## config.mk

```make
export PLATFORM = ihp-sg13g2
export DESIGN_NAME = arctic_grid_tx
export DESIGN_NICKNAME = d
export VERILOG_FILES = /design/src/rtl/arctic_grid_tx.sv
export SDC_FILE = /design/constraint.sdc
export NUM_CORES = 1
export LEC_CHECK = 0
export ABC_AREA = 1
export BUFFER_PORTS_ARGS = -buffer_cell sg13g2_buf_2
export CAP_MARGIN = 15
export CORE_MARGIN = 30
export CORE_UTILIZATION = 55
export CTS_BUF_LIST = sg13g2_buf_8
export DETAILED_ROUTE_END_ITERATION = 12
export GPL_TIMING_DRIVEN = 0
export PLACE_DENSITY = 0.83
export SYNTH_ARGS = -nofsm -noshare
export SYNTH_HDL_FRONTEND = slang
export SYNTH_SLANG_ARGS = --single-unit
```

## constraint.sdc

```tcl
create_clock -name clk -period 3 [get_ports clk]
set_input_delay 0.15 -clock clk [delete_from_list [all_inputs] [get_ports clk]]
set_output_delay 0.15 -clock clk [all_outputs]
set_load 0.1 [all_outputs]
```

## src/rtl/arctic_grid_tx.sv

```systemverilog
// Snapshots a grid of node states on start and streams it out as a framed byte sequence over valid/ready.
// Frame: 0xA5, then per row COLS bytes of (0x30 | state) followed by 0x0A; all outputs registered.
module arctic_grid_tx #(
    parameter int N    = 3,
    parameter int COLS = 4,
    parameter int ROWS = 4
) (
    input  logic                       clk,
    input  logic                       rst_n,
    input  logic                       start,
    input  logic [ROWS*COLS*(N+1)-1:0] grid,
    output logic [7:0]                 tx_data,
    output logic                       tx_valid,
    input  logic                       tx_ready,
    output logic                       busy,
    output logic                       done,
    output logic [7:0]                 frame_cnt
);

    localparam int W  = N + 1;
    localparam int RW = (ROWS > 1) ? $clog2(ROWS) : 1;
    localparam int CW = (COLS > 1) ? $clog2(COLS) : 1;
    localparam logic [RW-1:0] R_LAST = RW'(ROWS - 1);
    localparam logic [CW-1:0] C_LAST = CW'(COLS - 1);

    typedef enum logic [1:0] {IDLE, HDR, CELL, EOL} state_t;

    state_t          state, state_nxt;
    logic [RW-1:0]   r, r_nxt;
    logic [CW-1:0]   c, c_nxt;
    logic [W-1:0]    snap [ROWS][COLS];
    logic            cap;
    logic            done_nxt;
    logic            xfer;
    logic [7:0]      data_nxt;

    assign xfer = tx_valid && tx_ready;

    always_ff @(posedge clk) begin
        if (!rst_n) begin
            state     <= IDLE;
            r         <= '0;
            c         <= '0;
            tx_data   <= 8'h00;
            tx_valid  <= 1'b0;
            busy      <= 1'b0;
            done      <= 1'b0;
            frame_cnt <= 8'h00;
            for (int i = 0; i < ROWS; i++) begin
                for (int j = 0; j < COLS; j++) begin
                    snap[i][j] <= '0;
                end
            end
        end else begin
            state    <= state_nxt;
            r        <= r_nxt;
            c        <= c_nxt;
            tx_data  <= data_nxt;
            tx_valid <= (state_nxt != IDLE);
            busy     <= (state_nxt != IDLE);
            done     <= done_nxt;
            if (done_nxt) begin
                frame_cnt <= frame_cnt + 8'd1;
            end
            if (cap) begin
                for (int i = 0; i < ROWS; i++) begin
                    for (int j = 0; j < COLS; j++) begin
                        snap[i][j] <= grid[(i*COLS + j)*W +: W];
                    end
                end
            end
        end
    end

    // Next-state logic; the output byte is derived from the next state so
    // tx_data is registered and already valid in the first cycle of each state.
    always_comb begin
        state_nxt = state;
        r_nxt     = r;
        c_nxt     = c;
        cap       = 1'b0;
        done_nxt  = 1'b0;
        data_nxt  = 8'h00;
        case (state)
            IDLE: begin
                if (start) begin
                    state_nxt = HDR;
                    cap       = 1'b1;
                end
            end
            HDR: begin
                if (xfer) begin
                    state_nxt = CELL;
                    r_nxt     = '0;
                    c_nxt     = '0;
                end
            end
            CELL: begin
                if (xfer) begin
                    if (c == C_LAST) begin
                        state_nxt = EOL;
                    end else begin
                        c_nxt = c + CW'(1);
                    end
                end
            end
            EOL: begin
                if (xfer) begin
                    if (r == R_LAST) begin
                        state_nxt = IDLE;
                        done_nxt  = 1'b1;
                    end else begin
                        state_nxt = CELL;
                        r_nxt     = r + RW'(1);
                        c_nxt     = '0;
                    end
                end
            end
            default: state_nxt = IDLE;
        endcase

        case (state_nxt)
            HDR:     data_nxt = 8'hA5;
            CELL:    data_nxt = 8'h30 | 8'(snap[r_nxt][c_nxt]);
            EOL:     data_nxt = 8'h0A;
            default: data_nxt = 8'h00;
        endcase
    end

endmodule

```

# Word level (Yosys, flattened, before mapping)
# Memories as Yosys holds them, arrays and structs flattened.
# Index checks and enable logic that the tools add are counted.
[classes] add_sub_neg=3 n_lt_le_gt_ge=1 eq_ne=8 mux=46 bitwise_logic=17 reduce_logical=3
[ops] operator="$mux 4" count=18
[ops] operator="$mux 2" count=14
[ops] operator="$pmux 8 s3" count=1
[ops] operator="$or 1x1->1" count=16
[ops] operator="$eq 2x2->1 const B" count=6
[ops] operator="$mux 1" count=9
[ops] operator="$add 8x1->8 const B" count=1
[ops] operator="$bmux 4 s2" count=1
[ops] operator="$pmux 2 s4" count=1
[ops] operator="$pmux 2 s3" count=1
[ops] operator="$add 2x1->2 const B" count=2
[ops] operator="$eq 2x1->1 const B" count=2
[ops] operator="$pmux 2 s2" count=1
[ops] operator="$ge 3x3->1 const B" count=1
[ops] operator="$not 2->3" count=1
[ops] operator="$logic_not 2->1" count=1
[ops] operator="$reduce_bool 2->1" count=1
[ops] operator="$logic_and 1x1->1" count=1
[totals] register_bits=24 mem_bits_rw=64 wordCells=86 mem_count=1
[memory_table] memory="snap" depth=4 width=16 rd=1 rd_ports_with_merged_regs=0 wr=4 line_no="31" rtl="logic [W-1:0] snap [ROWS][COLS];"

# Longest topological paths before layout
# Gate-level depths: netlist of the first run.
[depth] ltp_word=9 ltp_mapped=16 mapped_depth_nobuf=16

# Worst setup path after synthesis of the first run
# Ideal clock, no wire load.
[synth_path] path_kind="reg2reg" start="register, netlist name busy" end="register frame_cnt[7]" setup_time_ns=0.131 t_arrival_ns=1.677 slack_ns=1.192 path_stages_with_launch=17 path_buffers=0 period_less_slack_ns=1.808 path_cell_list="dfrbpq_1 > nand2_2 > nor2_2 > nand3_1 > nor2b_2 > nand2_1 > inv_2 > nand2_2 > inv_2 > nand2_1 > inv_2 > nand2_2 > nor2b_2 > nand2_1 > inv_1 > nor2_1 > nor3_1"
[synth_rtl] item="to (signal assigned)" line_no="63" rtl="frame_cnt <= frame_cnt + 8'd1;"
[synth_rtl] item="to (decl)" line_no="17" rtl="output logic [7:0] frame_cnt"

# Final worst setup path of the first run
[layout_path] start="register state[1]" end="register tx_data[3]"
[layout_via] elab_chain_cells=7 word_cells_on_any_way=21
[layout_rtl] item="from (decl)" line_no="28" rtl="state_t state, state_nxt;"
[layout_rtl] item="from (signal assigned)" line_no="55" rtl="state <= state_nxt;"
[layout_rtl] item="$eq 2x2->1 / $eq 2x1->1 (equally long branches)" line_no="84" rtl="case (state)"
[layout_rtl] item="$pmux 2 s2 / $pmux 2 s3 (equally long branches)" line_no="84"
[layout_rtl] item="$mem_v2 4x16 / $not 2->3 (equally long branches)"
[layout_rtl] item="$bmux 4 s2" line_no="124" rtl="CELL: data_nxt = 8'h30 | 8'(snap[r_nxt][c_nxt]);"
[layout_rtl] item="$mux 4 (not written as such) (2 in a row)" line_no="124"
[layout_rtl] item="$pmux 8 s3 (*)" line_no="122" rtl="case (state_nxt)"
[layout_rtl] item="to (signal assigned)" line_no="58" rtl="tx_data <= data_nxt;"
[layout_rtl] item="to (decl)" line_no="12" rtl="output logic [7:0] tx_data,"
# Mark *: on every way between the ends. The rest lies on a longest branch, timed or not. The select of a mux whose other input is x is not followed.
# A chain may end at the register's enable or synchronous reset.

==> results of run 1 <==
[worst reg2reg max path: stages, from the launching register on]
cell and delay, ns:
sg13g2_dfrbpq_1 0.26, sg13g2_nand2_1 0.11, sg13g2_inv_1 0.05, sg13g2_nand3_1 0.27, sg13g2_nand2_2 0.19, sg13g2_nand2_2 0.13
sg13g2_buf_4 0.12, sg13g2_buf_1 0.16, sg13g2_nand2_1 0.07, sg13g2_nand3_1 0.09, sg13g2_nand3_1 0.06, sg13g2_nand2_1 0.06
sg13g2_nand2_1 0.04, sg13g2_nand3_1 0.12, sg13g2_a21oi_1 0.10
[power by group through the flow]
stage | registers [W] | logic (W) | clock network (W)
after global routing | 0.00168 | 0.000251 | 0.000767
after detailed placement | 0.00169 | 0.000220 | 0
after floorplan | 0.00171 | 0.000117 | 0
after CTS | 0.00167 | 0.000222 | 0.000731
final | 0.00167 | 0.000226 | 0.000720
after global placement | 0.00169 | 0.000206 | 0
[metrics by stage]
step                      instances  hold slack, ns  area (um2)  total power, W  utilization [%]
after floorplan                 607           0.249        8250         0.00182                -
after global placement          692           0.290        9020         0.00189             65.7
after detailed placement        716           0.293        9200         0.00191             67.0
after CTS                       742          0.0700        9650         0.00263             70.3
after global routing            743          0.0705        9650         0.00269             70.3
final                           743          0.0816        9650         0.00262             70.3
[cell type report]
class                      count  area (um2)
sequential                    87        4260
fill                         659        4070
multi-input combinational    318        2650
timing repair buffer         110         953
tie                           88         639
inverter                      87         481
clock buffer                  17         401
buffer                        27         216
clock inverter                 9        49.0
[how the worst min path moves through the flow]
stage	from	slack, ns	to
2_1_floorplan	grid[12]	0.25	snap[0][0]
3_3_place_gp	snap[0][1]	0.29	snap[0][1]
3_5_place_dp	snap[0][1]	0.29	snap[0][1]
4_1_cts	grid[11]	0.07	snap[0][7]
5_1_grt	grid[11]	0.07	snap[0][7]
6_report	grid[32]	0.08	snap[2][12]
[sequential cells by signal (all words and copies together), names as in the netlist]
signal,flops
c,2
state,2
snap,64
busy,1
done,1
r,2
tx_data,7
frame_cnt,8
[logic make-up after synthesis]
kind of cell	synth area share [%]
buf+inv	9.14
flops	55.9
simple gates	22.6
compound gates	12.2
other cells	0.190
[layout by cell type (no fill, tap or decap)]
cell             netlist  final
sg13g2_a21oi_1        22     22
sg13g2_a22oi_1         2      2
sg13g2_buf_1          22     47
sg13g2_buf_2           3     88
sg13g2_buf_4           2      2
sg13g2_buf_8           0     17
sg13g2_dfrbpq_1       87     87
sg13g2_inv_1          83     92
sg13g2_inv_2           4      4
sg13g2_nand2_1       113    113
sg13g2_nand2_2         5      5
sg13g2_nand2b_1        1      1
sg13g2_nand3_1        50     50
sg13g2_nand3b_1        1      1
sg13g2_nor2_1         29     29
sg13g2_nor2_2          1      1
sg13g2_nor2b_1         5      5
sg13g2_nor2b_2         2      2
sg13g2_nor3_1          9      9
sg13g2_o21ai_1        78     78
sg13g2_tiehi           1     87
sg13g2_tielo           1      1
[per-layer routing]
layer,wire [um],vias up,GRT usage [%]
Metal1,-,2062,-
Metal5,4,-,0
Metal4,1050,2,0.156
Metal2,9000,1706,19.5
Metal3,7040,191,10.9
==> results.cfg, run 1 <==
[floorplan]
floorplan.tapcells = 0
overall_die_area_um2 = 31600
die_width_um = 178
chipHeight_um = 178
fp-row-count = 31
floorplan.initialDensity_pct = 55.6
placeableCoreArea_um2 = 13700
design.portCount = 87

[routing]
first_iter_violations = 241
drt-pass1-iter-count = 4
routed_wire_length_per_instance_um = 23.0
routed-via-count = 3961
totalWireLength_um = 17100
final_antenna_net_count = 0
drc_errors = 0
post_drt_via_cell_ratio = 5.33

[outcome]
failed_checks = max-fanout violations
status = finished, violations left

[power]
comb_power_share_pct = 8.6
power_frac_seq_pct = 63.9
ir_drop_uv = 8040
clock_power_share_pct = 27.5
power.switching_w = 0.000469
power_density_nw_per_um2 = 271
p_leak_nw = 307
power.share.switching_pct = 17.9
internal-power_w = 0.00215

[timing]
hold_violations = 0
timing.clock.skew_ns = 0.00422
slew_headroom_pct = 87.0
final.setup.tns_ns = 0
report.final.setup_viol = 0
fmax_mhz = 511
worst_case_setup_margin_in_the_final_layout_ns = 1.04
drv_slew = 0
rsz0062_at_grt = no
worst-slew-pin-transition_ns = 0.326
shortest_clock_period_the_worst_path_allows_after_layout_ns = 1.96
layout_worst_path_cycle_share_pct = 65.2
max_fanout_violation_count = 1

[clock_tree]
tritoncts = done
h-tree-depth = 4
worstSkewPairLatency_ns = 0.23
cts-root-buf = sg13g2_buf_8
clk_pin_slew_worst_paths_ns = 0.03
cts_made_buffers = 17
post-cts-setup-buffers = 0
cts_resized = 0
cts.hold.buffers_added = 0
clock-sinks = 87
clk_path_buf_depth = 2

[synth]
netlist.area_leader.share_pct = 55.9
synth_cell_types = 21
synth_top_area_cell = sg13g2_dfrbpq_1
synth.ff_latch_count = 87
synth_top_cells_by_count = sg13g2_nand2_1, sg13g2_dfrbpq_1, sg13g2_inv_1
number_of_instances_in_the_synthesized_netlist = 521
synth.yosys.seq_area_share_pct = 55.9
synth_flop_cell = sg13g2_dfrbpq_1
synth.most_common_cell = sg13g2_nand2_1
post_synth_design_cell_area_um2 = 7630
syn-mean-instance-area_um2 = 14.6
yosys_warnings = 1
synth.area.top_cells = sg13g2_dfrbpq_1, sg13g2_nand2_1, sg13g2_o21ai_1

[finish]
diodes = 0
syn2layout_area_growth_pct = 26.6
drive_above_1_share_pct = 16.0
finalNetCount = 804

[worst_setup_path]
crit_chain = nand2_1 -> inv_1 -> nand3_1 -> nand2_2 -> nand2_2 -> buf_4 -> buf_1 -> nand2_1 -> nand3_1 -> nand3_1 -> nand2_1 -> nand2_1 -> nand3_1 -> a21oi_1
worst-endpoint-arrival_ns = 2.05
regToRegEndpoint = tx_data[3]
worstPathMaxFanout = 8
startpoint = state[1]
rr_startpoint = state[1]
r2r.worst_path.cells = 14
cp-endpoint = tx_data[3]
path_delay_family = simple AND/OR/NAND/NOR gates
path_depth = 14
cp-end-kind = flop
crit_type = reg2reg
cp_num_buf_inv = 3
worst_path_largest_cell_delay_ns = 0.27
timing.reg2reg.setup_slack_ns = 1.04
startpoint_type = flop
worst-endpoint-required_ns = 3.10
crit_path_top_delay_cell = sg13g2_nand3_1

[grt]
globalRouteOverflowTotal = 0
grt_use_total_pct = 7.38
grt_pass1_wl_um = 26000
vias_in_the_first_global_route = 3948
grt_start_max_net_pins = 17
grt_antenna_before_repair = 0

[placed_design]
pre_cts_ws_ns = 1.08
dpl.hpwl_um = 13900
gp_congestion = 0.543
io_buffer_count = 85

[min_path]
timing.hold.worst_path_depth = 3
worstHoldPathType = in2reg

[run]
drv.max_cap_violation_count = 0
No activity file was read; power rests on OpenSTA's default activity.
==> run 2, diff against run 1 <==
==> constraint.sdc (replaced) <==
create_clock -name clk -period 1.9 [get_ports clk]
set_input_delay 0.095 -clock clk [delete_from_list [all_inputs] [get_ports clk]]
set_output_delay 0.095 -clock clk [all_outputs]
set_load 0.1 [all_outputs]
==> run 2 against run 1 <==
The flow still finishes with violations (max-fanout violations). Via count grew 1.2%. Core utilization is 0.26 points higher. Sequential cell count unchanged. Clock skew shrank 0.0010 ns. Sequential share of layout area is 0.17 points lower. Worst hold slack got worse by 0.053 ns. Sequential power increased by 58%. Setup slack got worse by 0.93 ns. Routed wire length up 0.71%. Critical path type unchanged. Critical endpoint unchanged. Largest cell class unchanged. Highest routed layer unchanged.
==> results.cfg, run 2 (synthesis results as in run 1) <==
[grt]
global_route.usage.metal4_pct = 0.142
grt_use_total_pct = 7.39
globalRouteOverflowTotal = 0
grt_antenna_before_repair = 0
grtUsagemetal3_pct = 10.9
grt_pass1_wl_um = 26000
grt_util_metal2_pct = 19.5
grt_start_max_net_pins = 17
grt.busiest_layer = Metal2
vias_in_the_first_global_route = 3947

[finish]
multi_input_area_um2 = 2660
final_core_utilization_pct = 70.6
drive_above_1_share_pct = 16.2
layout_commonest_cell = sg13g2_nand2_1
reg_top3 = snap: 64 flops, frame_cnt: 8 flops, tx_data: 7 flops
syn2layout_area_growth_pct = 27.1
seq_area_um2 = 4260
flip_flop_count_of_the_largest_register_all_copies_and_words_added = 64
regMostFlops = snap
fillers = 650
finalNetCount = 808
mostFrequentLayoutCells = sg13g2_nand2_1, sg13g2_inv_1, sg13g2_buf_2
diodes = 0
final-instance-count-excl-fill = 747

[worst_setup_path]
rr_startpoint = busy
r2r.worst_path.cells = 14
worst-endpoint-required_ns = 2.00
worst-endpoint-arrival_ns = 1.88
timing.reg2reg.setup_slack_ns = 0.11
startpoint_type = flop
regToRegEndpoint = tx_data[3]
worstPathMaxFanout = 8
cp-end-kind = flop
crit_type = reg2reg

[timing]
timing.clock.skew_ns = 0.00322
layout_worst_path_cycle_share_pct = 94.1
fmax_mhz = 559
worst-slew-pin-transition_ns = 0.339
shortest_clock_period_the_worst_path_allows_after_layout_ns = 1.79
report.final.setup_viol = 0
drv_slew = 0
slew_headroom_pct = 86.5
final.setup.tns_ns = 0
hold_violations = 0
max_fanout_violation_count = 1

[routing]
post_drt_via_cell_ratio = 5.37
drc_errors = 0
drt-pass1-iter-count = 5
first_iter_violations = 227
routed-via-count = 4009
totalWireLength_um = 17200
final_antenna_net_count = 0
routed_wire_length_per_instance_um = 23.0

[clock_tree]
cts_made_buffers = 17
worstSkewPairLatency_ns = 0.23
h-tree-depth = 4
clock-sinks = 87
tritoncts = done
clk_pin_slew_worst_paths_ns = 0.03
clk_path_buf_depth = 2
cts-root-buf = sg13g2_buf_8

[power]
comb_power_share_pct = 8.7
internal-power_w = 0.00340
ir_drop_uv = 12700
power.total_w = 0.00414
p_leak_nw = 306
power_density_nw_per_um2 = 427
power_frac_seq_pct = 63.9
clock_power_share_pct = 27.5
power.switching_w = 0.000741
power.share.switching_pct = 17.9

[min_path]
worst_hold_path.endpoint = snap[2][12]
timing.hold.worst_path_depth = 3
min_from = grid[32]
worstHoldPathType = in2reg

[floorplan]
placeableCoreArea_um2 = 13700
overall_die_area_um2 = 31600
fp-row-count = 31
chipHeight_um = 178
die_width_um = 178
floorplan.tapcells = 0
design.portCount = 87
floorplan.initialDensity_pct = 55.6

[outcome]
failed_checks = max-fanout violations
status = finished, violations left

[placed_design]
gp_congestion = 0.543
placed_cells = 716
io_buffer_count = 85
dpl.hpwl_um = 13900

[run]
drv.max_cap_violation_count = 0
==> run 2: cell count changes in the layout (fill, tap and decap cells not counted) <==
cell,previous run,this run
sg13g2_nand2b_2,0,1
sg13g2_nand2b_1,1,0
sg13g2_buf_1,47,50
sg13g2_buf_2,88,89
==> run 2: worst max path at each step <==
| stage | start | end | slack [ns] | depth (start not counted) |
|---|---|---|---|---|
| 2_1_floorplan | busy | frame_cnt[7] | 0.09 | 16 |
| 3_3_place_gp | busy | tx_data[1] | 0.21 | 12 |
| 3_5_place_dp | busy | tx_data[3] | -0.007 | 14 |
| 4_1_cts | busy | tx_data[3] | 0.01 | 14 |
| 5_1_grt | busy | tx_data[3] | -0.004 | 14 |
| 6_report | busy | tx_data[3] | 0.11 | 14 |
==> run 2: critical path: stages (launching register included) <==
cell and delay, ns:
sg13g2_dfrbpq_1 0.20, sg13g2_nand2_2 0.08, sg13g2_nor2_2 0.11, sg13g2_nor2_1 0.05
sg13g2_nor2_1 0.10, sg13g2_nand2b_2 0.15, sg13g2_inv_1 0.14, sg13g2_buf_1 0.13
sg13g2_buf_2 0.15, sg13g2_nand3_1 0.14, sg13g2_nand3_1 0.06, sg13g2_nand2_1 0.06
sg13g2_nand2_1 0.04, sg13g2_nand3_1 0.13, sg13g2_a21oi_1 0.10
==> run 2: layer usage <==
metal / wire, um / vias to the layer above
Metal5: 14 / -
Metal4: 1040 / 3
Metal3: 7090 / 200
Metal2: 9080 / 1730
Metal1: - / 2076
==> run 2: through the flow <==
step | worst slack (ns) | instance area, um2 | hold slack, ns
floorplan | 0.0920 | 8250 | 0.194
global placement | 0.209 | 9020 | 0.261
detailed placement | -0.00733 | 9200 | 0.264
CTS | 0.0135 | 9650 | 0.0150
global route | -0.00385 | 9690 | 0.0162
finish | 0.113 | 9690 | 0.0290
==> run 2: power groups by stage <==
stage,Combinational (W),Clock [W],Sequential [W]
after floorplan,0.000184,0,0.00269
after global placement,0.000325,0,0.00266
after detailed placement,0.000348,0,0.00266
after CTS,0.000351,0.00115,0.00264
after global routing,0.000398,0.00121,0.00265
final,0.000358,0.00114,0.00264
==> run 2: layout make-up <==
| type | count | area share [%] |
|---|---|---|
| multi-input cells | 318 | 27.4 |
| tie cells | 88 | 6.59 |
| flip-flops and latches | 87 | 44.0 |
| plain buffers | 27 | 2.23 |
| inverters | 87 | 4.96 |
| repair buffers | 114 | 10.1 |
| clock inverters | 9 | 0.506 |
| clock buffers | 17 | 4.14 |
==> run 2: repair_timing <==
| action | CTS | global route |
|---|---|---|
| cloned | 0 | 0 |
| hold buffers | 0 | 0 |
| pin swaps | 1 | 1 |
| setup endpoints to repair | 2 | 4 |
| resized for setup | 0 | 2 |
| setup buffers | 1 | 3 |
==> run 3, diff against run 2 <==
--- a/config.mk
+++ b/config.mk
@@ -9,11 +9,11 @@
 export BUFFER_PORTS_ARGS = -buffer_cell sg13g2_buf_2
 export CAP_MARGIN = 15
 export CORE_MARGIN = 30
-export CORE_UTILIZATION = 55
+export CORE_UTILIZATION = 50
 export CTS_BUF_LIST = sg13g2_buf_8
 export DETAILED_ROUTE_END_ITERATION = 12
 export GPL_TIMING_DRIVEN = 0
-export PLACE_DENSITY = 0.83
+export PLACE_DENSITY = 0.77
 export SYNTH_ARGS = -nofsm -noshare
 export SYNTH_HDL_FRONTEND = slang
 export SYNTH_SLANG_ARGS = --single-unit
==> run 3 against run 2 <==
The run still ends with max-fanout violations unresolved. Cell area down 0.17%. First-iteration DRC count shrank 11%. Sequential power hardly changed. Setup slack better by 0.053 ns. Global-route usage is 0.64 points lower. Combinational power barely moved.
==> results.cfg, run 3 (synthesis results as in run 1) <==
[placed_design]
placed_cells = 716
dpl.hpwl_um = 13700
io_buffer_count = 85
gp_congestion = 0.528

[grt]
grt_antenna_before_repair = 0
grt_pass1_wl_um = 25400
globalRouteOverflowTotal = 0
grt_start_max_net_pins = 17
vias_in_the_first_global_route = 3929
grt_use_total_pct = 6.75

[routing]
post_drt_via_cell_ratio = 5.08
totalWireLength_um = 16600
drt-pass1-iter-count = 4
final_antenna_net_count = 0
drc_errors = 0
routed_wire_length_per_instance_um = 22.4
first_iter_violations = 203
routed-via-count = 3778

[clock_tree]
cts-root-buf = sg13g2_buf_8
worstSkewPairLatency_ns = 0.23
cts.hold.buffers_added = 0
clk_path_buf_depth = 2
h-tree-depth = 4
cts_made_buffers = 17
tritoncts = done
clk_pin_slew_worst_paths_ns = 0.03
clock-sinks = 87

[finish]
regMostFlops = snap
drive_above_1_share_pct = 16.4
syn2layout_area_growth_pct = 26.8
final-instance-count-excl-fill = 744
diodes = 0
layout_commonest_cell = sg13g2_nand2_1
reg_top3 = snap: 64 flops, frame_cnt: 8 flops, tx_data: 7 flops
fillers = 775
final_core_utilization_pct = 65.1
flip_flop_count_of_the_largest_register_all_copies_and_words_added = 64
mostFrequentLayoutCells = sg13g2_nand2_1, sg13g2_inv_1, sg13g2_buf_2
finalNetCount = 805

[timing]
hold_violations = 0
worst-slew-pin-transition_ns = 0.273
shortest_clock_period_the_worst_path_allows_after_layout_ns = 1.73
layout_worst_path_cycle_share_pct = 91.3
report.final.setup_viol = 0
rsz0062_at_grt = no
fmax_mhz = 577
max_fanout_violation_count = 1
timing.clock.skew_ns = 0.00547
slew_headroom_pct = 89.1
drv_slew = 0
final.setup.tns_ns = 0

[min_path]
min_from = grid[17]
worst_hold_path.endpoint = snap[1][13]
timing.hold.worst_path_depth = 3
worstHoldPathType = in2reg

[floorplan]
fp-row-count = 32
floorplan.tapcells = 0
chipHeight_um = 184
die_width_um = 184
floorplan.initialDensity_pct = 51.3
design.portCount = 87
overall_die_area_um2 = 33700
placeableCoreArea_um2 = 14900

[worst_setup_path]
r2r.worst_path.cells = 14
worst-endpoint-required_ns = 2.00
regToRegEndpoint = tx_data[3]
crit_chain = nand2_2 -> nor2_2 -> nor2_1 -> nor2_1 -> nand2b_2 -> inv_1 -> buf_1 -> buf_1 -> nand3_1 -> nand3_1 -> nand2_1 -> nand2_1 -> nand3_1 -> a21oi_1
cp_num_buf_inv = 3
timing.reg2reg.setup_slack_ns = 0.17
cpMostUsedCell = sg13g2_nand3_1
worstPathMaxFanout = 8
crit_path_top_delay_cell = sg13g2_dfrbpq_1
startpoint_type = flop
worst_path_largest_cell_delay_ns = 0.20
crit_type = reg2reg
cp-end-kind = flop
worst-endpoint-arrival_ns = 1.83
path_delay_family = simple AND/OR/NAND/NOR gates
rr_startpoint = busy

[outcome]
status = finished, violations left
failed_checks = max-fanout violations

[power]
p_leak_nw = 368
power.switching_w = 0.000729
ir_drop_uv = 11100
clock_power_share_pct = 27.4
power_density_nw_per_um2 = 426
comb_power_share_pct = 8.6
power.share.switching_pct = 17.7
power_frac_seq_pct = 64.0
internal-power_w = 0.00339

[run]
drv.max_cap_violation_count = 0
==> run 3: cell types whose count changed in the layout (fill, tap and decap cells not counted), sizes merged <==
cell  change
buf       -3
==> run 3: worst max-delay path by stage <==
stage	from	to	slack (ns)	cells past startpoint
after CTS	busy	tx_data[3]	0.11	14
after global routing	busy	tx_data[2]	0.03	13
after detailed placement	busy	tx_data[2]	0.02	14
after floorplan	busy	frame_cnt[7]	0.09	16
after global placement	busy	tx_data[2]	0.20	12
final	busy	tx_data[3]	0.17	14
==> run 3: stage by stage <==
step | setup WS (ns) | hold WS (ns) | instance area [um2] | power, W
final | 0.166 | 0.0297 | 9670 | 0.00412
after global routing | 0.0316 | 0.0121 | 9670 | 0.00426
after CTS | 0.113 | 0.0157 | 9650 | 0.00414
after detailed placement | 0.0174 | 0.264 | 9200 | 0.00301
after global placement | 0.199 | 0.260 | 9020 | 0.00299
after floorplan | 0.0920 | 0.194 | 8250 | 0.00288
==> run 3: layout make-up <==
type	instances	area, um2	share of cell area [%]
flip-flops and latches	87	4260	44.1
multi-input cells	318	2660	27.5
repair buffers	111	962	9.94
tie cells	88	639	6.60
inverters	87	481	4.97
clock buffers	17	401	4.15
plain buffers	27	216	2.23
clock inverters	9	49.0	0.506
==> run 3: power groups by stage <==
| stage | registers [W] | clock network, W | logic, W |
|---|---|---|---|
| finish | 0.00264 | 0.00113 | 0.000355 |
| global route | 0.00265 | 0.00122 | 0.000398 |
| CTS | 0.00264 | 0.00115 | 0.000352 |
| detailed placement | 0.00266 | 0 | 0.000349 |
| global placement | 0.00266 | 0 | 0.000329 |
| floorplan | 0.00269 | 0 | 0.000184 |
==> run 3: worst register-to-register path, stage delays in order (launching register included) <==
cell and delay [ns]:
sg13g2_dfrbpq_1 0.20, sg13g2_nand2_2 0.08, sg13g2_nor2_2 0.12, sg13g2_nor2_1 0.06, sg13g2_nor2_1 0.09, sg13g2_nand2b_2 0.13
sg13g2_inv_1 0.14, sg13g2_buf_1 0.12, sg13g2_buf_1 0.18, sg13g2_nand3_1 0.14, sg13g2_nand3_1 0.06, sg13g2_nand2_1 0.06
sg13g2_nand2_1 0.04, sg13g2_nand3_1 0.11, sg13g2_a21oi_1 0.09
==> run 3: repair_timing <==
action	in CTS	in global routing
setup buffers	1	0
setup endpoints to repair	1	2
pin swaps	1	0
gates resized for setup	0	3
==> run 3: per-layer routing <==
metal / GRT usage, % / up-vias / wire length (um)
Metal5: 0 / - / 21
Metal2: 16.0 / 1629 / 8350
Metal3: 11.3 / 85 / 7740
Metal1: - / 2062 / -
Metal4: 0.316 / 2 / 528
